<file path="src/rtl/common_types_pkg.sv">
// common_types_pkg: shared arbiter state encoding and manager index constants
package common_types_pkg;
  typedef enum logic {ARB_IDLE, ARB_GRANT} arb_state_t;
  localparam int MGR_ICACHE = 0;
  localparam int MGR_DCACHE = 1;
  localparam int MGR_DEBUG  = 2;
endpackage

</file>
<file path="src/rtl/rr_arbiter_ch.sv">
// rr_arbiter_ch: one-channel round-robin arbiter holding each grant for a whole burst
// Optional forced release after TIMEOUT_CYC grant cycles when ARB_TIMEOUT_EN is defined.
module rr_arbiter_ch
  import common_types_pkg::*;
#(
  parameter int NUM_MGR     = 3,
  parameter int IDX_W       = $clog2(NUM_MGR),
  parameter int TIMEOUT_CYC = 1024
) (
  input  logic               clk,
  input  logic               nrst,
  input  logic [NUM_MGR-1:0] req,
  input  logic               done,
  output logic [NUM_MGR-1:0] gnt,
  output logic [IDX_W-1:0]   gnt_idx,
  output logic               busy,
  output logic               timeout_err
);
  arb_state_t r_state, w_state_nxt;
  logic [IDX_W-1:0] r_idx, w_idx_nxt, r_ptr, w_ptr_nxt, w_win;
  logic w_any, w_load, w_expire, w_to;
  int w_j;
  always_comb begin
    w_any = 1'b0;
    w_win = '0;
    w_j   = 0;
    for (int i = 0; i < NUM_MGR; i++) begin
      w_j = int'(r_ptr) + i;
      if (w_j >= NUM_MGR) w_j = w_j - NUM_MGR;
      if (!w_any && req[IDX_W'(w_j)]) begin
        w_any = 1'b1;
        w_win = IDX_W'(w_j);
      end
    end
  end
  // done re-arbitrates in the same cycle, so back-to-back owners have no bubble
  always_comb begin
    w_state_nxt = r_state;
    w_idx_nxt   = r_idx;
    w_ptr_nxt   = r_ptr;
    w_load      = 1'b0;
    w_to        = 1'b0;
    if (w_expire && !done) begin
      w_state_nxt = ARB_IDLE;
      w_to        = 1'b1;
    end else if (r_state == ARB_IDLE || done) begin
      w_state_nxt = w_any ? ARB_GRANT : ARB_IDLE;
      w_load      = w_any;
      w_idx_nxt   = w_any ? w_win : r_idx;
      w_ptr_nxt   = !w_any ? r_ptr : (w_win == IDX_W'(NUM_MGR - 1)) ? '0 : w_win + IDX_W'(1);
    end
  end
  always_ff @(posedge clk) begin
    if (!nrst) begin
      r_state <= ARB_IDLE;
      r_idx   <= '0;
      r_ptr   <= '0;
    end else begin
      r_state <= w_state_nxt;
      r_idx   <= w_idx_nxt;
      r_ptr   <= w_ptr_nxt;
    end
  end
  assign busy    = r_state == ARB_GRANT;
  assign gnt_idx = r_idx;
  assign gnt     = busy ? NUM_MGR'(1) << r_idx : '0;
`ifdef ARB_TIMEOUT_EN
  localparam int CNT_W = $clog2(TIMEOUT_CYC) + 1;
  logic [CNT_W-1:0] r_cnt;
  logic r_to;
  assign w_expire = r_state == ARB_GRANT && r_cnt == CNT_W'(TIMEOUT_CYC - 1);
  always_ff @(posedge clk) begin
    if (!nrst) begin
      r_cnt <= '0;
      r_to  <= 1'b0;
    end else begin
      r_cnt <= w_load ? '0 : (r_state == ARB_GRANT) ? r_cnt + CNT_W'(1) : r_cnt;
      r_to  <= w_to;
    end
  end
  assign timeout_err = r_to;
`else
  logic w_unused;
  assign w_unused    = (TIMEOUT_CYC == 0) | w_to | w_load;
  assign w_expire    = 1'b0;
  assign timeout_err = 1'b0;
`endif
endmodule

</file>
<file path="src/rtl/axi_manager_arbiter.sv">
// axi_manager_arbiter: independent round-robin read/write channel arbiters for icache, dcache, debug
// Define ARB_TIMEOUT_EN to force release of grants held TIMEOUT_CYC cycles.
module axi_manager_arbiter
  import common_types_pkg::*;
#(
  parameter int NUM_MGR     = 3,
  parameter int IDX_W       = $clog2(NUM_MGR),
  parameter int TIMEOUT_CYC = 1024
) (
  input  logic               clk,
  input  logic               nrst,
  input  logic [NUM_MGR-1:0] rd_req,
  input  logic [NUM_MGR-1:0] wr_req,
  input  logic               rd_done,
  input  logic               wr_done,
  output logic [NUM_MGR-1:0] rd_gnt,
  output logic [NUM_MGR-1:0] wr_gnt,
  output logic [IDX_W-1:0]   rd_gnt_idx,
  output logic [IDX_W-1:0]   wr_gnt_idx,
  output logic               rd_busy,
  output logic               wr_busy,
  output logic               timeout_err
);
  logic w_rd_to, w_wr_to;
  rr_arbiter_ch #(.NUM_MGR(NUM_MGR), .IDX_W(IDX_W), .TIMEOUT_CYC(TIMEOUT_CYC)) u_rd (
    .clk(clk), .nrst(nrst), .req(rd_req), .done(rd_done),
    .gnt(rd_gnt), .gnt_idx(rd_gnt_idx), .busy(rd_busy), .timeout_err(w_rd_to)
  );
  rr_arbiter_ch #(.NUM_MGR(NUM_MGR), .IDX_W(IDX_W), .TIMEOUT_CYC(TIMEOUT_CYC)) u_wr (
    .clk(clk), .nrst(nrst), .req(wr_req), .done(wr_done),
    .gnt(wr_gnt), .gnt_idx(wr_gnt_idx), .busy(wr_busy), .timeout_err(w_wr_to)
  );
  assign timeout_err = w_rd_to | w_wr_to;
endmodule
</file>
<file path="config.mk">
export PLATFORM = asap7
export DESIGN_NAME = axi_manager_arbiter
export DESIGN_NICKNAME = d
export VERILOG_FILES = /design/src/rtl/common_types_pkg.sv /design/src/rtl/rr_arbiter_ch.sv /design/src/rtl/axi_manager_arbiter.sv
export SDC_FILE = /design/constraint.sdc
export NUM_CORES = 1
export LEC_CHECK = 0
export ABC_AREA = 1
export CAP_MARGIN = 10
export CELL_PAD_IN_SITES_DETAIL_PLACEMENT = 0
export CELL_PAD_IN_SITES_GLOBAL_PLACEMENT = 1
export CORE_MARGIN = 1
export CORE_UTILIZATION = 44
export CORNER = WC
export CTS_BUF_LIST = BUFx2_ASAP7_75t_R
export DETAILED_ROUTE_END_ITERATION = 10
export DONT_BUFFER_PORTS = 1
export GPL_ROUTABILITY_DRIVEN = 0
export GPL_TIMING_DRIVEN = 1
export PLACE_DENSITY = 0.8
export SYNTH_ARGS = -nofsm -noshare
export SYNTH_HDL_FRONTEND = slang
export SYNTH_SLANG_ARGS = --single-unit
</file>
<file path="constraint.sdc">
# times in ps, capacitances in fF
create_clock -name clk -period 330 [get_ports clk]
set_input_delay 66 -clock clk [delete_from_list [all_inputs] [get_ports clk]]
set_output_delay 66 -clock clk [all_outputs]
set_load 1 [all_outputs]
</file>
<file path="asap7_excerpts/config.mk">
# Some lines of asap7/config.mk
# A value set with ?= is a default, which the design's own settings replace.
export DONT_USE_CELLS          = *x1p*_ASAP7* *xp*_ASAP7*
export DONT_USE_CELLS          += SDF* ICG*
export IO_PLACER_H             ?= M4
export IO_PLACER_V             ?= M5
export PLACE_DENSITY ?= 0.60
export MIN_ROUTING_LAYER       ?= M2
export MIN_CLK_ROUTING_LAYER   ?= M4
export MAX_ROUTING_LAYER       ?= M7
</file>
<file path="asap7_excerpts/tech.lef">
# Some lines of asap7/lef/asap7_tech_1x_201209.lef
LAYER M1
  TYPE ROUTING ;
  DIRECTION VERTICAL ;
  PITCH 0.036 ;
  WIDTH 0.018 ;
END M1
LAYER M2
  TYPE ROUTING ;
  DIRECTION HORIZONTAL ;
  WIDTH 0.018 ;
  PITCH 0.045 0.036 ;
END M2
LAYER M3
  TYPE ROUTING ;
  DIRECTION VERTICAL ;
  PITCH 0.036 ;
  WIDTH 0.018 ;
END M3
LAYER M4
  TYPE ROUTING ;
  DIRECTION HORIZONTAL ;
  PITCH 0.048 ;
  WIDTH 0.024 ;
END M4
LAYER M5
  TYPE ROUTING ;
  DIRECTION VERTICAL ;
  PITCH 0.048 ;
  WIDTH 0.024 ;
END M5
LAYER M6
  TYPE ROUTING ;
  DIRECTION HORIZONTAL ;
  PITCH 0.064 ;
  WIDTH 0.032 ;
END M6
LAYER M7
  TYPE ROUTING ;
  DIRECTION VERTICAL ;
  PITCH 0.064 ;
  WIDTH 0.032 ;
  TYPE ROUTING ;
  DIRECTION VERTICAL ;
END M7
# Some lines of asap7/lef/asap7sc7p5t_28_R_1x_220121a.lef
SITE asap7sc7p5t
  CLASS CORE ;
  SIZE 0.054 BY 0.270 ;
END asap7sc7p5t
</file>
<file path="asap7_excerpts/setRC.tcl">
# Some lines of asap7/setRC.tcl
# Resistance in kohm and capacitance in fF, per um of wire. Final timing uses extracted values instead.
set_layer_rc -layer M2 -resistance 4.62311E-02 -capacitance 1.84542E-01
set_layer_rc -layer M3 -resistance 3.63251E-02 -capacitance 1.53955E-01
set_layer_rc -layer M4 -resistance 2.03083E-02 -capacitance 1.89434E-01
set_layer_rc -layer M5 -resistance 1.93005E-02 -capacitance 1.71593E-01
set_layer_rc -layer M6 -resistance 1.18619E-02 -capacitance 1.76146E-01
set_layer_rc -layer M7 -resistance 1.25311E-02 -capacitance 1.47030E-01
set_wire_rc -signal -resistance 3.23151E-02 -capacitance 1.73323E-01
set_wire_rc -clock -resistance 5.13971E-02 -capacitance 1.44549E-01
</file>
<file path="asap7_excerpts/cells.lib">
/* Excerpt of the cell library that the flow read, with its values unchanged. It holds, for a
   selection of cell families, the type with the most instances after synthesis (run 1). It also
   covers part of the worst setup path after layout (run 1). Delay tables are given for some arcs of
   that path, cut to the rows and columns near its slews and loads. The other tables are samples,
   cut to their first index points. Units and nominal conditions, the same in each file, are given
   once. Other cells, attributes and tables are omitted. */
/* asap7/lib/NLDM/asap7sc7p5t_AO_RVT_SS_nldm_211120.lib.gz */
library (asap7sc7p5t_AO_RVT_SS_nldm_211120) {
  delay_model : table_lookup;
  capacitive_load_unit (1,ff);
  leakage_power_unit : "1pW";
  time_unit : "1ps";
  voltage_unit : "1V";
  input_threshold_pct_fall : 50;
  input_threshold_pct_rise : 50;
  nom_temperature : 100;
  nom_voltage : 0.63;
  output_threshold_pct_fall : 50;
  output_threshold_pct_rise : 50;
  slew_lower_threshold_pct_fall : 10;
  slew_lower_threshold_pct_rise : 10;
  slew_upper_threshold_pct_fall : 90;
  slew_upper_threshold_pct_rise : 90;
  operating_conditions (PVT_0P63V_100C) {
    process : 1;
    temperature : 100;
    voltage : 0.63;
  }
  lu_table_template (delay_template_7x7_x1) {
    variable_1 : input_net_transition;
    variable_2 : total_output_net_capacitance;
  }
  cell (AOI21x1_ASAP7_75t_R) {
    area : 0.11664;
    pin (Y) {
      direction : output;
      function : "(!A1 * !B) + (!A2 * !B)";
      timing () {
        related_pin : "A2";
        timing_sense : negative_unate;
        timing_type : combinational;
        cell_rise (delay_template_7x7_x1) {
          index_1 ("10, 20, 40");
          index_2 ("0.36, 0.72");
          values ( \
            "13.9075, 16.2542", \
            "16.424, 18.8221", \
            "19.9613, 22.8421" \
          );
        }
      }
    }
    pin (A1) {
      direction : input;
      capacitance : 1.02945;
    }
    pin (A2) {
      direction : input;
      capacitance : 0.885352;
    }
    pin (B) {
      direction : input;
      capacitance : 1.06635;
    }
  }
}
/* asap7/lib/NLDM/asap7sc7p5t_INVBUF_RVT_SS_nldm_220122.lib.gz */
library (asap7sc7p5t_INVBUF_RVT_SS_nldm_211120) {
  lu_table_template (delay_template_7x7_x1) {
    variable_1 : input_net_transition;
    variable_2 : total_output_net_capacitance;
  }
  cell (BUFx6f_ASAP7_75t_R) {
    area : 0.1458;
    pin (Y) {
      direction : output;
      function : "A";
      timing () {
        related_pin : "A";
        timing_sense : positive_unate;
        timing_type : combinational;
        cell_rise (delay_template_7x7_x1) {
          index_1 ("40, 80");
          index_2 ("5.76, 11.52");
          values ( \
            "36.4116, 43.1712", \
            "45.89, 52.7456" \
          );
        }
      }
    }
    pin (A) {
      direction : input;
      capacitance : 1.11924;
    }
  }
  cell (INVx11_ASAP7_75t_R) {
    area : 0.18954;
    pin (Y) {
      direction : output;
      function : "!A";
      timing () {
        related_pin : "A";
        timing_sense : negative_unate;
        timing_type : combinational;
        cell_fall (delay_template_7x7_x1) {
          index_1 ("20, 40");
          index_2 ("5.76, 11.52");
          values ( \
            "11.9109, 15.3486", \
            "15.8316, 20.6933" \
          );
        }
      }
    }
    pin (A) {
      direction : input;
      capacitance : 5.8646;
    }
  }
  cell (INVx1_ASAP7_75t_R) {
    area : 0.04374;
    leakage_power () {
      value : 707.158;
    }
    pin (Y) {
      direction : output;
      function : "!A";
    }
    pin (A) {
      direction : input;
      capacitance : 0.578766;
    }
  }
}
/* asap7/lib/NLDM/asap7sc7p5t_SEQ_RVT_SS_nldm_220123.lib */
library (asap7sc7p5t_SEQ_RVT_SS_nldm_220123) {
  lu_table_template (delay_template_7x7) {
    variable_1 : input_net_transition;
    variable_2 : total_output_net_capacitance;
  }
  cell (DFFHQNx1_ASAP7_75t_R) {
    area : 0.2916;
    pin (QN) {
      direction : output;
      function : "IQN";
      timing () {
        related_pin : "CLK";
        timing_sense : non_unate;
        timing_type : rising_edge;
        cell_rise (delay_template_7x7) {
          index_1 ("20, 40");
          index_2 ("0.72, 1.44, 2.88, 5.76");
          values ( \
            "74.3807, 82.0118, 94.5251, 115.641", \
            "81.1795, 88.81, 101.323, 122.435" \
          );
        }
      }
    }
    pin (CLK) {
      direction : input;
      capacitance : 0.446638;
    }
    pin (D) {
      direction : input;
      capacitance : 0.524726;
    }
    ff (IQN,IQNN) {
      clocked_on : "CLK";
      next_state : "!D";
    }
  }
}
/* asap7/lib/NLDM/asap7sc7p5t_SIMPLE_RVT_SS_nldm_211120.lib.gz */
library (asap7sc7p5t_SIMPLE_RVT_SS_nldm_211120) {
  lu_table_template (delay_template_7x7_x1) {
    variable_1 : input_net_transition;
    variable_2 : total_output_net_capacitance;
  }
  power_lut_template (power_template_7x7_x1) {
    variable_1 : input_transition_time;
    variable_2 : total_output_net_capacitance;
  }
  cell (NAND2x1_ASAP7_75t_R) {
    area : 0.08748;
    leakage_power () {
      value : 1019.9;
    }
    pin (Y) {
      direction : output;
      function : "(!A) + (!B)";
      internal_power () {
        related_pin : "B";
        rise_power (power_template_7x7_x1) {
          index_1 ("5, 10");
          index_2 ("0.72, 1.44");
          values ( \
            "0.154834, 0.159677", \
            "0.148475, 0.154539" \
          );
        }
      }
    }
    pin (A) {
      direction : input;
      capacitance : 0.924899;
    }
    pin (B) {
      direction : input;
      capacitance : 0.924444;
    }
  }
  cell (NAND2x2_ASAP7_75t_R) {
    area : 0.1458;
    pin (Y) {
      direction : output;
      function : "(!A) + (!B)";
      timing () {
        related_pin : "B";
        timing_sense : negative_unate;
        timing_type : combinational;
        cell_rise (delay_template_7x7_x1) {
          index_1 ("5, 10, 20, 40");
          index_2 ("2.88, 5.76");
          values ( \
            "17.464, 26.9056", \
            "19.1879, 28.5666", \
            "22.496, 32.0957", \
            "29.5775, 39.4848" \
          );
        }
      }
    }
    pin (A) {
      direction : input;
      capacitance : 1.79122;
    }
    pin (B) {
      direction : input;
      capacitance : 1.91095;
    }
  }
  cell (NOR2x1_ASAP7_75t_R) {
    area : 0.08748;
    leakage_power () {
      value : 1352.53;
    }
    pin (Y) {
      direction : output;
      function : "(!A * !B)";
      internal_power () {
        related_pin : "B";
        rise_power (power_template_7x7_x1) {
          index_1 ("5, 10, 20");
          index_2 ("0.72, 1.44, 2.88");
          values ( \
            "0.179063, 0.181669, 0.1831", \
            "0.174262, 0.177388, 0.180003", \
            "0.170389, 0.172932, 0.176836" \
          );
        }
      }
    }
    pin (A) {
      direction : input;
      capacitance : 0.940205;
    }
    pin (B) {
      direction : input;
      capacitance : 0.955654;
    }
  }
}
</file>
; ---- After elaboration in Yosys (flattened, before gate mapping)
; Cells that the tools add are included.
[op_classes]
n_eq_ne = 2
order_cmp = 12
muxes = 42
shift = 2
addsub = 12
reduce_logical = 12
bitwise = 2
[op_table]
columns = operator, count
row1 = 2-bit 2-to-1 mux, 14
row2 = "2-bit by 4-bit < comparator with 1-bit output, second input constant", 6
row3 = 1-bit 2-to-1 mux, 20
row4 = 1-bit binary-select mux with 2-bit select, 6
row5 = "3-bit by 2-bit greater-or-equal comparator with 1-bit output, second input constant", 4
row6 = "2-bit by 1-bit subtractor with 2-bit output, second input constant", 4
row7 = "2-bit by 1-bit adder with 3-bit output, second input constant", 2
row8 = "2-bit by 2-bit adder with 3-bit output, second input constant", 2
row9 = 3-bit 2-to-1 mux, 2
row10 = "1-bit by 2-bit left shift with 3-bit output, first input constant", 2
row11 = "2-bit by 1-bit adder with 2-bit output, second input constant", 2
row12 = "2-bit == test, second input constant", 2
row13 = "2-bit greater-or-equal comparator, second input constant", 2
row14 = 1-bit logical AND, 4
row15 = 1-bit zero test, 4
row16 = 2-bit AND reduction, 2
row17 = "2-bit subtractor, second input constant", 2
row18 = 1-bit logical OR, 2
row19 = 1-bit NOT, 2
[word_totals]
register_bits = 10
output_inout_bits = 13
in_bits = 10
word_cells = 90

; ---- Longest topological paths before layout
; Gate-level depths: netlist (run 1).
[logic_depth]
word_depth = 14
ltp_mapped = 11
ltp_nobuf = 10

; ---- By module
; From an unflattened synthesis (run 1), not the netlist that was laid out.
[unflattened]
hier_cells = 115
area_unflattened_um2 = 13.880
[modules_own_cells]
columns = module, seq_area_each_um2, instances, area_each_um2, cells_each
row1 = rr_arbiter_ch, 1.166, 2, 6.809, 56
row2 = axi_manager_arbiter, 0.000, 1, 0.262, 3

; ---- Least setup slack after synthesis (run 1)
; Ideal clock, no wire load.
[synth_timing]
path_type = reg2reg
startpoint = reg u_wr.r_ptr[1]
endpoint = reg u_wr.r_ptr[0]
path_stages_with_launch = 12
setup_time_ps = 29.9
t_arrival_ps = 305.9
n_path_buf = 1
t_required_ps = 300.1
synth_period_minus_slack_ps = 335.8
path_slack_ps = -5.8
path_cell_list = DFFHQNx1 > BUFx12f > INVx11 > NAND2x2 > NOR2x1 > NOR2x1 > NAND2x1 > NAND2x1 > OAI21x1 > NOR2x1 > NAND2x1 > AOI21x1
[synth_via]
elab_chain_cells = 14
elab_cells_between_ends = 34
classes_between = add/sub: 6 / order compare: 3 / eq/ne: 1 / mux: 19 / reduce/logical: 5
[synth_rtl]
columns = element, line_no
row1 = start: declaration, rr_arbiter_ch.sv:20  ; logic [IDX_W-1:0] r_idx, w_idx_nxt, r_ptr, w_ptr_nxt, w_win;
row2 = start signal: assignment, rr_arbiter_ch.sv:61  ; r_ptr <= w_ptr_nxt;
row3 = "parallel branches: the longest is 14 deep, another holds 2-bit by 1-bit adder with 3-bit output", --
; Several ways; the timed one is not identified. The select of a mux whose other input is x is not followed.
; A chain may end at the register's enable or synchronous reset.

; ---- Final worst setup path (run 1)
; Same ends and word-level chain as after synthesis.

; ---- The excerpt's cells in the synthesized netlist (run 1)
[synth_cells_by_type]
columns = lib_cell, count, area_um2
row1 = NAND2x1, 19, 1.662
row2 = INVx1, 12, 0.525
row3 = NOR2x1, 11, 0.962
row4 = DFFHQNx1, 8, 2.333
row5 = AOI21x1, 6, 0.700
row6 = NAND2x2, 3, 0.437
row7 = BUFx6f, 2, 0.292
row8 = INVx11, 1, 0.190
row9 = other types (19), 45, 5.715
row10 = all cells, 107, 12.816

; ---- Worst setup path after layout (run 1), arc by arc
; Loads are pin plus wire capacitance. Wire resistance can move a delay away from a plain table lookup.
[layout_path_start]
path_type = reg2reg
launch_clk_at_ps = 54.7
[layout_arcs]
columns = lib_cell, arc, edge_in_out, input_wire_delay_ps, input_slew_ps, fanout, load_cap_fF, cell_delay_ps
row1 = DFFHQNx1, CLK -> QN, rise -> rise, 0.0, 23.5, 2, 1.72, 85.6
row2 = BUFx6f, A -> Y, rise -> rise, 0.1, 42.9, 6, 11.25, 43.0
row3 = INVx11, A -> Y, rise -> fall, 1.3, 34.6, 6, 6.97, 15.5
row4 = NAND2x2, B -> Y, fall -> rise, 0.7, 16.3, 3, 2.93, 21.4
row5 = NOR2x1, B -> Y, rise -> fall, 0.2, 32.1, 1, 1.04, 20.6
row6 = NOR2x1, B -> Y, fall -> rise, 0.1, 21.6, 1, 0.97, 18.5
row7 = NAND2x1, B -> Y, rise -> fall, 0.0, 22.9, 1, 0.98, 15.6
row8 = NAND2x1, B -> Y, fall -> rise, 0.1, 16.7, 1, 1.05, 18.6
row9 = OAI21x1, A2 -> Y, rise -> fall, 0.1, 26.1, 1, 0.98, 17.4
row10 = NOR2x1, B -> Y, fall -> rise, 0.0, 22.6, 2, 1.87, 24.7
row11 = NAND2x1, B -> Y, rise -> fall, 0.1, 35.2, 1, 1.01, 18.5
row12 = AOI21x1, A2 -> Y, fall -> rise, 0.1, 20.0, 1, 0.57, 17.8
[layout_path_end]
t_arrival_ps = 374.8
t_required_ps = 361.5
path_slack_ps = -13.3

==> out/results.txt, run 1 <==
Initial Util - 46.7%
WP data required - 362 ps
slew at the pin with the worst max-slew slack - 92.4 ps
routed len/inst - 1.37 um
nets - 134
Layout Cells excl Fill - 160
multi-input gate area in the final layout - 8.28 um^2
DRC viols - 0
Fillers - 152
synth unique cells - 27
Post-Syn Area - 12.8 um^2
area delta synth->final - 17.2%
ant diodes - 0
HP Class - in -> reg
Synth area leader - DFFHQNx1
Max-cap violations - 0
Slew Limit Headroom - 71.1%
Inst Count DP - 154
Final Slew Violations - 0
largest family of logic cells by synthesized area - simple AND/OR/NAND/NOR gates
Hold EP - u_rd.busy$_SDFFE_PN0P_
CTS Hold Buffers Added - 0
global routing usage on M4 - 2.79%
GR Layer Usage M3 - 8.94%
Pleak - 168 nW
clk root buf - BUFx2
hold_sp - nrst
violated checks - setup timing
Sink Count - 8
DRT Wirelength - 219 um
IO buf count - 0
worst-case clock buffer depth - 2
vias in the first global route - 835
Vias - 898
Final Setup Violations - 3
worst vdd ir - 0.00304 V
I/O Pins - 23
share of the synthesized area in the top cell type - 18.2%
Chip Width - 7.40 um
R2R Path Start - u_wr.r_ptr[1]$_SDFFE_PN0P_
complex-gate fraction of the synthesized area - 14.6%
Antenna Nets Post-Route - 0
CTS tree - done
warnings from Yosys - 1
ranking of synthesized cells by area - DFFHQNx1, NAND2x1, NOR2x1
worst skew pair latency - 55 ps
Syn Nets - 117
simple-gate share of the synthesized area - 49.6%
Worst setup EP type - flop
Worst setup SP type - flop
gr busiest metal - M2
Final Cycle Share - 104%
skew final - 3.58 ps
largest net degree at the start of global routing - 8
Power Total - 0.121 mW
Fmax achieved - 2910 MHz
Hold Vio Cnt, Final - 0
internal reg-to-reg setup slack - -13 ps
flops & latches, synth - 8
Post-DP HPWL - 182 um
Synth Instances - 107
M2 Track Usage GR - 11.6%
Syn Area/Cell - 0.120 um^2
xor and xnor area share after synthesis - 0%
cell count of the worst hold path - 1
fin util - 54.8%
first-pass detailed-route iteration total - 2
Vias/cell - 5.61
TritonCTS Buffers - 3
RSZ-0062 raised after global routing - true
status - complete, but fails checks
Core Box Area - 27.4 um^2
row count - 19
adder-cell area share of the yosys netlist - 0%
total gr overflow - 0
fin crit period - 343 ps
critical path class - reg -> reg
global-route wire length before repair - 347 um
CTS clock-pin slew for the worst setup and hold paths - 24 ps
Die H - 7.40 um
RR Endpoint - u_wr.r_ptr[0]$_SDFFE_PN0P_
sequential fraction of the synthesis area - 18.2%
Reg area - 2.33 um^2
die area - 54.7 um^2
crit path DAT - 375 ps
Cell Pwr Density - 8050 nW/um^2
final worst slack - -13.3 ps
depth of the most critical reg-to-reg path - 11
Iter 0 DRT Violations - 37
Clock H-tree levels - 1
CP Max Fanout - 6
global-route usage over all layers - 5.16%
share of cells above drive strength 1 - 32.8%
-- layer usage --
metal  vias up  wire length [um]
M1         371                 -
M4          15                23
M5           0                13
M3          56                98
M2         456                83
M6           0                 0
M7           -                 0
-- cell families (layout without fill, tap and decap cells) --
family | after synthesis | after routing
other | 1 | 1
AND/OR/NAND/NOR | 57 | 57
buffers and inverters | 25 | 40
flip-flops | 8 | 8
AO/OA/AOI/OAI | 16 | 16
-- worst max-delay path: stages, from the launching register on --
cell	delay, ps
DFFHQNx1	86
BUFx6f	43
INVx11	15
NAND2x2	21
NOR2x1	21
NOR2x1	19
NAND2x1	16
NAND2x1	19
OAI21x1	17
NOR2x1	25
NAND2x1	19
AOI21x1	18
-- state kept, by name, summed over array words and instances (netlist names) --
name          flops
u_wr.gnt_idx      1
u_rd.busy         1
u_wr.busy         1
u_wr.r_ptr        2
u_rd.r_ptr        2
u_rd.gnt_idx      1
-- report_power, final --
group / switching, mW / internal (mW) / leakage [nW]
sequential: 0.00230 / 0.0283 / 22.9
combinational: 0.0435 / 0.0323 / 143
clock: 0.00719 / 0.00721 / 2.83
-- metrics by stage --
stage	setup WS, ps	TNS, ps	hold WS [ps]	instance area, um^2
floorplan	-2.89	-2.89	71.0	12.8
global placement	-6.01	-11.2	71.4	14.4
detailed placement	-9.93	-22.4	71.4	14.4
CTS	-12.9	-20.2	8.61	14.6
global route	-27.9	-89.6	4.85	15.0
finish	-13.3	-25.5	9.51	15.0
-- area by class of cell --
| cell class | count | share of cell area [%] |
|---|---|---|
| Clock buffer | 3 | 1.46 |
| Timing Repair Buffer | 19 | 12.2 |
| Tie cell | 1 | 0.291 |
| Inverter | 18 | 7.96 |
| Tap cell | 38 | 7.38 |
| Multi-Input combinational cell | 73 | 55.1 |
| Sequential cell | 8 | 15.5 |
-- cell usage in the layout (no fill, tap or decap), drive strengths merged --
| cell type | n |
|---|---|
| DFFHQN | 8 |
| INV | 18 |
| NOR3 | 3 |
| TIELO | 1 |
| OA21 | 2 |
| AO21 | 3 |
| BUF | 22 |
| OR5 | 2 |
| NAND3 | 6 |
| AND4 | 1 |
| AOI211 | 2 |
| AOI21 | 6 |
| NOR2 | 13 |
| OAI21 | 3 |
| AND3 | 8 |
| AND5 | 2 |
| NAND2 | 22 |
-- Yosys cell counts --
cell type,number
OAI21x1,3
INVx1,12
AND3x1,8
INVx8,1
AOI211x1,2
DFFHQNx1,8
AO21x1,3
AND4x2,1
BUFx2,3
INVx2,2
BUFx6f,2
NAND2x2,3
NOR2x2,2
INVx5,2
OR5x1,1
OR5x2,1
NOR2x1,11
INVx11,1
NAND3x2,2
TIELOx1,1
NAND2x1,19
AND5x1,2
NAND3x1,4
NOR3x1,3
BUFx12f,2
OA21x2,2
AOI21x1,6
-- how the worst max path moves through the flow --
| stage | to | from | cells past startpoint | slack (ps) |
|---|---|---|---|---|
| after global routing | u_wr.r_ptr[0]$_SDFFE_PN0P_ | u_wr.r_ptr[1]$_SDFFE_PN0P_ | 11 | -28 |
| after detailed placement | u_wr.r_ptr[0]$_SDFFE_PN0P_ | u_wr.r_ptr[1]$_SDFFE_PN0P_ | 11 | -10 |
| final | u_wr.r_ptr[0]$_SDFFE_PN0P_ | u_wr.r_ptr[1]$_SDFFE_PN0P_ | 11 | -13 |
| after floorplan | u_wr.r_ptr[0]$_SDFFE_PN0P_ | u_wr.r_ptr[1]$_SDFFE_PN0P_ | 11 | -3 |
| after CTS | u_wr.r_ptr[0]$_SDFFE_PN0P_ | u_wr.r_ptr[1]$_SDFFE_PN0P_ | 11 | -13 |
| after global placement | u_wr.r_ptr[0]$_SDFFE_PN0P_ | u_wr.r_ptr[1]$_SDFFE_PN0P_ | 11 | -6 |
-- timing repair --
action                                  in CTS  in global routing
setup buffers                                0                  3
gates resized for setup                      2                  3
endpoints found under the setup margin       6                  7
pin swaps                                    1                  2
hold endpoints to repair                     0                  0
gates cloned                                 0                  0
(Power assumes the default switching activity.)
==> run 2, diff against run 1 <==
BUFFER_PORTS_ARGS = -buffer_cell BUFx4_ASAP7_75t_R   (was not set)
CORE_UTILIZATION = 38   (was 44)
DONT_BUFFER_PORTS = not set   (was 1)
clock period = 280 ps   (was 330 ps; I/O delays follow)
==> run 2 against run 1 <==
Against the previous run:
- the flow still finishes with violations (setup timing)
- flip-flop and latch count did not move
- final area rose by 30%
- largest power group unchanged
- critical endpoint is now rd_gnt[1]
- count of clock-buffer cells in the layout did not move
- register-to-register slack got worse by 46 ps
- final cell count rose by 25%
- critical path depth fell by 6
- core utilization rose by 4.6 points
- non-clock buffer count rose by 36
- critical path type is now reg -> out
- highest routed layer unchanged
==> out/results.txt, run 2 (synthesized netlist as in run 1, its figures left out) <==
nets - 170
violated checks - setup timing
skew final - 0.0827 ps
CTS tree - done
largest registers - u_rd.r_ptr (2), u_wr.r_ptr (2)
cell count of the worst hold path - 2
Antenna Nets Post-Route - 0
DRT M2 WL - 92 um
Final Slew Violations - 0
slowest cell delay on critical path - 81 ps
slew at the pin with the worst max-slew slack - 92.3 ps
RR Endpoint - u_rd.r_ptr[0]$_SDFFE_PN0P_
total gr overflow - 0
Reg area - 2.33 um^2
Vias - 1003
Hold Vio Cnt, Final - 0
Post-DP HPWL - 206 um
internal reg-to-reg setup slack - -59 ps
multi-input gate area in the final layout - 8.53 um^2
Slew Limit Headroom - 71.2%
global-route usage over all layers - 5.52%
area delta synth->final - 51.8%
crit path max-delay cell type - DFFHQNx1
Cell Pwr Density - 8740 nW/um^2
dpl cell area - 17.2 um^2
crit path DAT - 285 ps
Worst setup EP type - output pin
Clock H-tree levels - 1
IO buf count - 21
CP Max Fanout - 5
Initial Util - 39.1%
share of cells above drive strength 1 - 50.0%
DRC viols - 0
Power Total - 0.170 mW
WP data required - 224 ps
Pleak - 263 nW
die area - 60.9 um^2
worst skew pair latency - 54 ps
post-route cell area - 19.4 um^2
Iter 0 DRT Violations - 5
largest net degree at the start of global routing - 8
R2R Path Start - u_rd.r_ptr[1]$_SDFFE_PN0P_
most frequent CP cell - BUFx6f
Final Setup Violations - 14
M4 Wirelength - 16 um
M3 wire length - 135 um
ant diodes - 0
vias in the first global route - 1039
routed len/inst - 1.27 um
Post-Route Setup TNS - -687 ps
worst vdd ir - 0.00433 V
worst path cell trace - BUFx6f > INVx8 > BUFx6f > AND3x1 > BUFx4f
global-route wire length before repair - 424 um
hold_sp - nrst
Final Cycle Share - 122%
clk root buf - BUFx2
fin crit period - 341 ps
worst-case clock buffer depth - 2
highest-count cells in the layout ignoring fill and taps - NAND2x1, BUFx2, BUFx6f
Max-cap violations - 0
TritonCTS Buffers - 3
Fillers - 189
depth of the most critical reg-to-reg path - 10
Hold EP - u_rd.busy$_SDFFE_PN0P_
critical path class - reg -> out
Worst setup SP type - flop
DRT Wirelength - 253 um
final worst slack - -61.4 ps
HP Class - in -> reg
RSZ-0062 raised after global routing - true
Chip Width - 7.81 um
CTS clock-pin slew for the worst setup and hold paths - 23 ps
Fmax achieved - 2930 MHz
I/O Pins - 23
first-pass detailed-route iteration total - 2
Core Box Area - 32.8 um^2
Die H - 7.81 um
status - complete, but fails checks
row count - 21
Place WS - -57.7 ps
Vias/cell - 5.02
Sink Count - 8
## run 2: final cells by class
class	count	area share [%]
multi-input combinational	73	43.9
timing repair buffer	55	30.2
sequential	8	12.0
inverter	18	6.30
tap	42	6.30
clock buffer	3	1.12
tie	1	0.225
## run 2: how the worst max path moves through the flow
| stage | endpoint | cells past startpoint | from | slack [ps] |
|---|---|---|---|---|
| final | rd_gnt[1] | 5 | u_rd.r_ptr[1]$_SDFFE_PN0P_ | -61 |
| after floorplan | u_wr.r_ptr[0]$_SDFFE_PN0P_ | 11 | u_wr.r_ptr[1]$_SDFFE_PN0P_ | -53 |
| after global placement | u_rd.r_ptr[0]$_SDFFE_PN0P_ | 10 | u_rd.r_ptr[0]$_SDFFE_PN0P_ | -54 |
| after CTS | u_wr.r_ptr[0]$_SDFFE_PN0P_ | 11 | u_wr.r_ptr[1]$_SDFFE_PN0P_ | -62 |
| after global routing | u_rd.r_ptr[0]$_SDFFE_PN0P_ | 10 | u_rd.r_ptr[1]$_SDFFE_PN0P_ | -73 |
| after detailed placement | u_rd.r_ptr[0]$_SDFFE_PN0P_ | 10 | u_rd.r_ptr[0]$_SDFFE_PN0P_ | -58 |
## run 2: worst max-delay path: cells and delay by family (launching register included)
kind	cells	cell delay (ps)
and+or+nand+nor	1	36
DFF	1	81
buffers and inverters	4	112
## run 2: report_power, final
group | leakage (nW) | total, mW | switching [mW] | internal [mW]
combinational | 237 | 0.117 | 0.0585 | 0.0583
clock | 2.83 | 0.0168 | 0.00826 | 0.00849
sequential | 22.9 | 0.0363 | 0.00290 | 0.0334
total | 263 | 0.170 | 0.0696 | 0.100
## run 2: metal layers
metal | track usage [%] | part of all wire (%) | vias up
M7 | 0 | 0 | -
M5 | 2.31 | 3.6 | 0
M4 | 1.94 | 6.3 | 11
M1 | - | - | 443
M2 | 10.2 | 36 | 517
M6 | 0 | 0 | 0
M3 | 12.4 | 53 | 32
## run 2: per-stage QoR
stage	utilization (%)	instances	hold WS [ps]
finish	59.4	200	41.5
global route	59.4	200	39.4
CTS	56.2	196	41.3
detailed placement	52.6	187	103
global placement	52.6	187	103
floorplan	-	107	61.0
## run 2: what timing repair did
item | in CTS | in global routing
setup buffers | 6 | 4
hold buffers | 0 | 0
pin swaps | 7 | 10
setup endpoints to repair | 14 | 18
hold endpoints to repair | 0 | 0
resized for setup | 22 | 18
==> run 3, diff against run 2 <==
CELL_PAD_IN_SITES_DETAIL_PLACEMENT = not set   (was 0)
CELL_PAD_IN_SITES_GLOBAL_PLACEMENT = not set   (was 1)
CORE_UTILIZATION = 50   (was 38)
PLACE_DENSITY = 0.81   (was 0.8)
==> run 3 against run 2 <==
Against the previous run:
- the flow still finishes with violations (setup timing)
- count of clock-buffer cells in the layout is the same
- core utilization grew 21 points
- sequential share of layout area is essentially flat
- critical path type unchanged
- largest cell class unchanged
- clock skew grew 2.7 ps
- die area shrank 18%
- power grew 2.5%
- worst hold slack lost 0.80 ps
==> out/results.txt, run 3 (synthesized netlist as in run 1, its figures left out) <==
status - complete, but fails checks
Max-cap violations - 0
Die H - 7.06 um
Hold Vio Cnt, Final - 0
fin util - 80.0%
largest registers - u_rd.r_ptr (2), u_wr.r_ptr (2)
Core Box Area - 24.4 um^2
worst vdd ir - 0.00409 V
Cell Pwr Density - 8930 nW/um^2
I/O Pins - 23
Worst setup EP type - output pin
share of cells above drive strength 1 - 50.9%
commonest non-fill, non-tap cell in the layout - BUFx2
Final Setup Violations - 15
crit path DAT - 294 ps
Place WS - -65.1 ps
M3 wire length - 149 um
DRT Wirelength - 284 um
post-route cell area - 19.5 um^2
HP Class - in -> reg
CTS clock-pin slew for the worst setup and hold paths - 23 ps
Post-DP HPWL - 196 um
Slew Limit Headroom - 72.3%
Power Total - 0.174 mW
Sink Count - 8
global-route wire length before repair - 466 um
DRT M2 WL - 103 um
RSZ-0062 raised after global routing - true
area delta synth->final - 52.3%
WP data required - 224 ps
final worst slack - -69.9 ps
total gr overflow - 0
clk root buf - BUFx2
internal reg-to-reg setup slack - -69 ps
CP Max Fanout - 5
fin crit period - 350 ps
skew final - 2.76 ps
Clock H-tree levels - 1
TritonCTS Buffers - 3
Final Cycle Share - 125%
Vias - 1088
Antenna Nets Post-Route - 0
slew at the pin with the worst max-slew slack - 88.7 ps
Initial Util - 52.5%
hold_sp - nrst
die area - 49.9 um^2
vias in the first global route - 1090
DRC viols - 0
Max Used Layer - M5
first-pass detailed-route iteration total - 2
Chip Width - 7.06 um
routed len/inst - 1.46 um
Hold EP - u_wr.busy$_SDFFE_PN0P_
global-route usage over all layers - 7.31%
dpl cell area - 17.1 um^2
Inst Count DP - 181
critical path class - reg -> out
RR Endpoint - u_wr.r_ptr[0]$_SDFFE_PN0P_
Fillers - 115
nets - 171
Worst setup SP type - flop
worst skew pair latency - 55 ps
largest net degree at the start of global routing - 7
worst-case clock buffer depth - 2
IO buf count - 21
Fmax achieved - 2860 MHz
Post-Route Setup TNS - -720 ps
highest-count cells in the layout ignoring fill and taps - BUFx2, NAND2x1, BUFx4, BUFx6f, NOR2x1
R2R Path Start - u_wr.r_ptr[1]$_SDFFE_PN0P_
Vias/cell - 5.58
ant diodes - 0
Pleak - 267 nW
CTS tree - done
CTS Hold Buffers Added - 0
Layout Cells excl Fill - 195
Iter 0 DRT Violations - 12
Min Hold Slack - 40.7 ps
cell count of the worst hold path - 2
M4 Wirelength - 23 um
violated checks - setup timing
depth of the most critical reg-to-reg path - 11
row count - 18
Final Slew Violations - 0
==> run 3: changes by cell type in the layout (fill, tap and decap cells not counted), sizes merged <==
cell,before,now
BUF,58,59
==> run 3: worst max path at each step <==
stage / startpoint / endpoint / slack, ps / cells past startpoint
after floorplan: u_wr.r_ptr[1]$_SDFFE_PN0P_ / u_wr.r_ptr[0]$_SDFFE_PN0P_ / -53 / 11
after global placement: u_wr.r_ptr[1]$_SDFFE_PN0P_ / u_wr.r_ptr[0]$_SDFFE_PN0P_ / -57 / 11
after detailed placement: u_wr.r_ptr[1]$_SDFFE_PN0P_ / u_wr.r_ptr[0]$_SDFFE_PN0P_ / -65 / 11
after CTS: u_wr.r_ptr[1]$_SDFFE_PN0P_ / u_wr.r_ptr[0]$_SDFFE_PN0P_ / -67 / 11
after global routing: u_wr.r_ptr[1]$_SDFFE_PN0P_ / u_wr.r_ptr[0]$_SDFFE_PN0P_ / -80 / 11
final: u_wr.r_ptr[1]$_SDFFE_PN0P_ / wr_gnt[1] / -70 / 5
==> run 3: routing by layer <==
layer / up-vias / GRT usage, %
M3: 57 / 15.9
M5: 0 / 1.71
M7: - / 0
M6: 0 / 0
M2: 572 / 14.9
M4: 16 / 2.92
M1: 443 / -
==> run 3: power by group <==
group	switching [mW]	internal [mW]	total (mW)
logic	0.0609	0.0596	0.121
clock network	0.00879	0.00851	0.0173
registers	0.00291	0.0333	0.0363
==> run 3: layout make-up <==
class                   count  area, um^2  share of cell area, %
tie cells                   1      0.0437                  0.224
well taps                  36        1.05                   5.38
clock buffers               3       0.219                   1.12
flip-flops and latches      8        2.33                   11.9
multi-input cells          73        8.66                   44.4
inverters                  18        1.22                   6.27
repair buffers             56        5.99                   30.7
==> run 3: worst max-delay path, cell delays in order (launching register included) <==
cell and delay [ps]:
DFFHQNx1 88, BUFx6f 44, INVx11 15, BUFx6f 24
AND3x1 39, BUFx4f 28
==> run 3: what timing repair did <==
item	CTS	global route
pin swaps	8	2
setup endpoints to repair	14	16
setup buffers	9	2
gates resized for setup	24	9
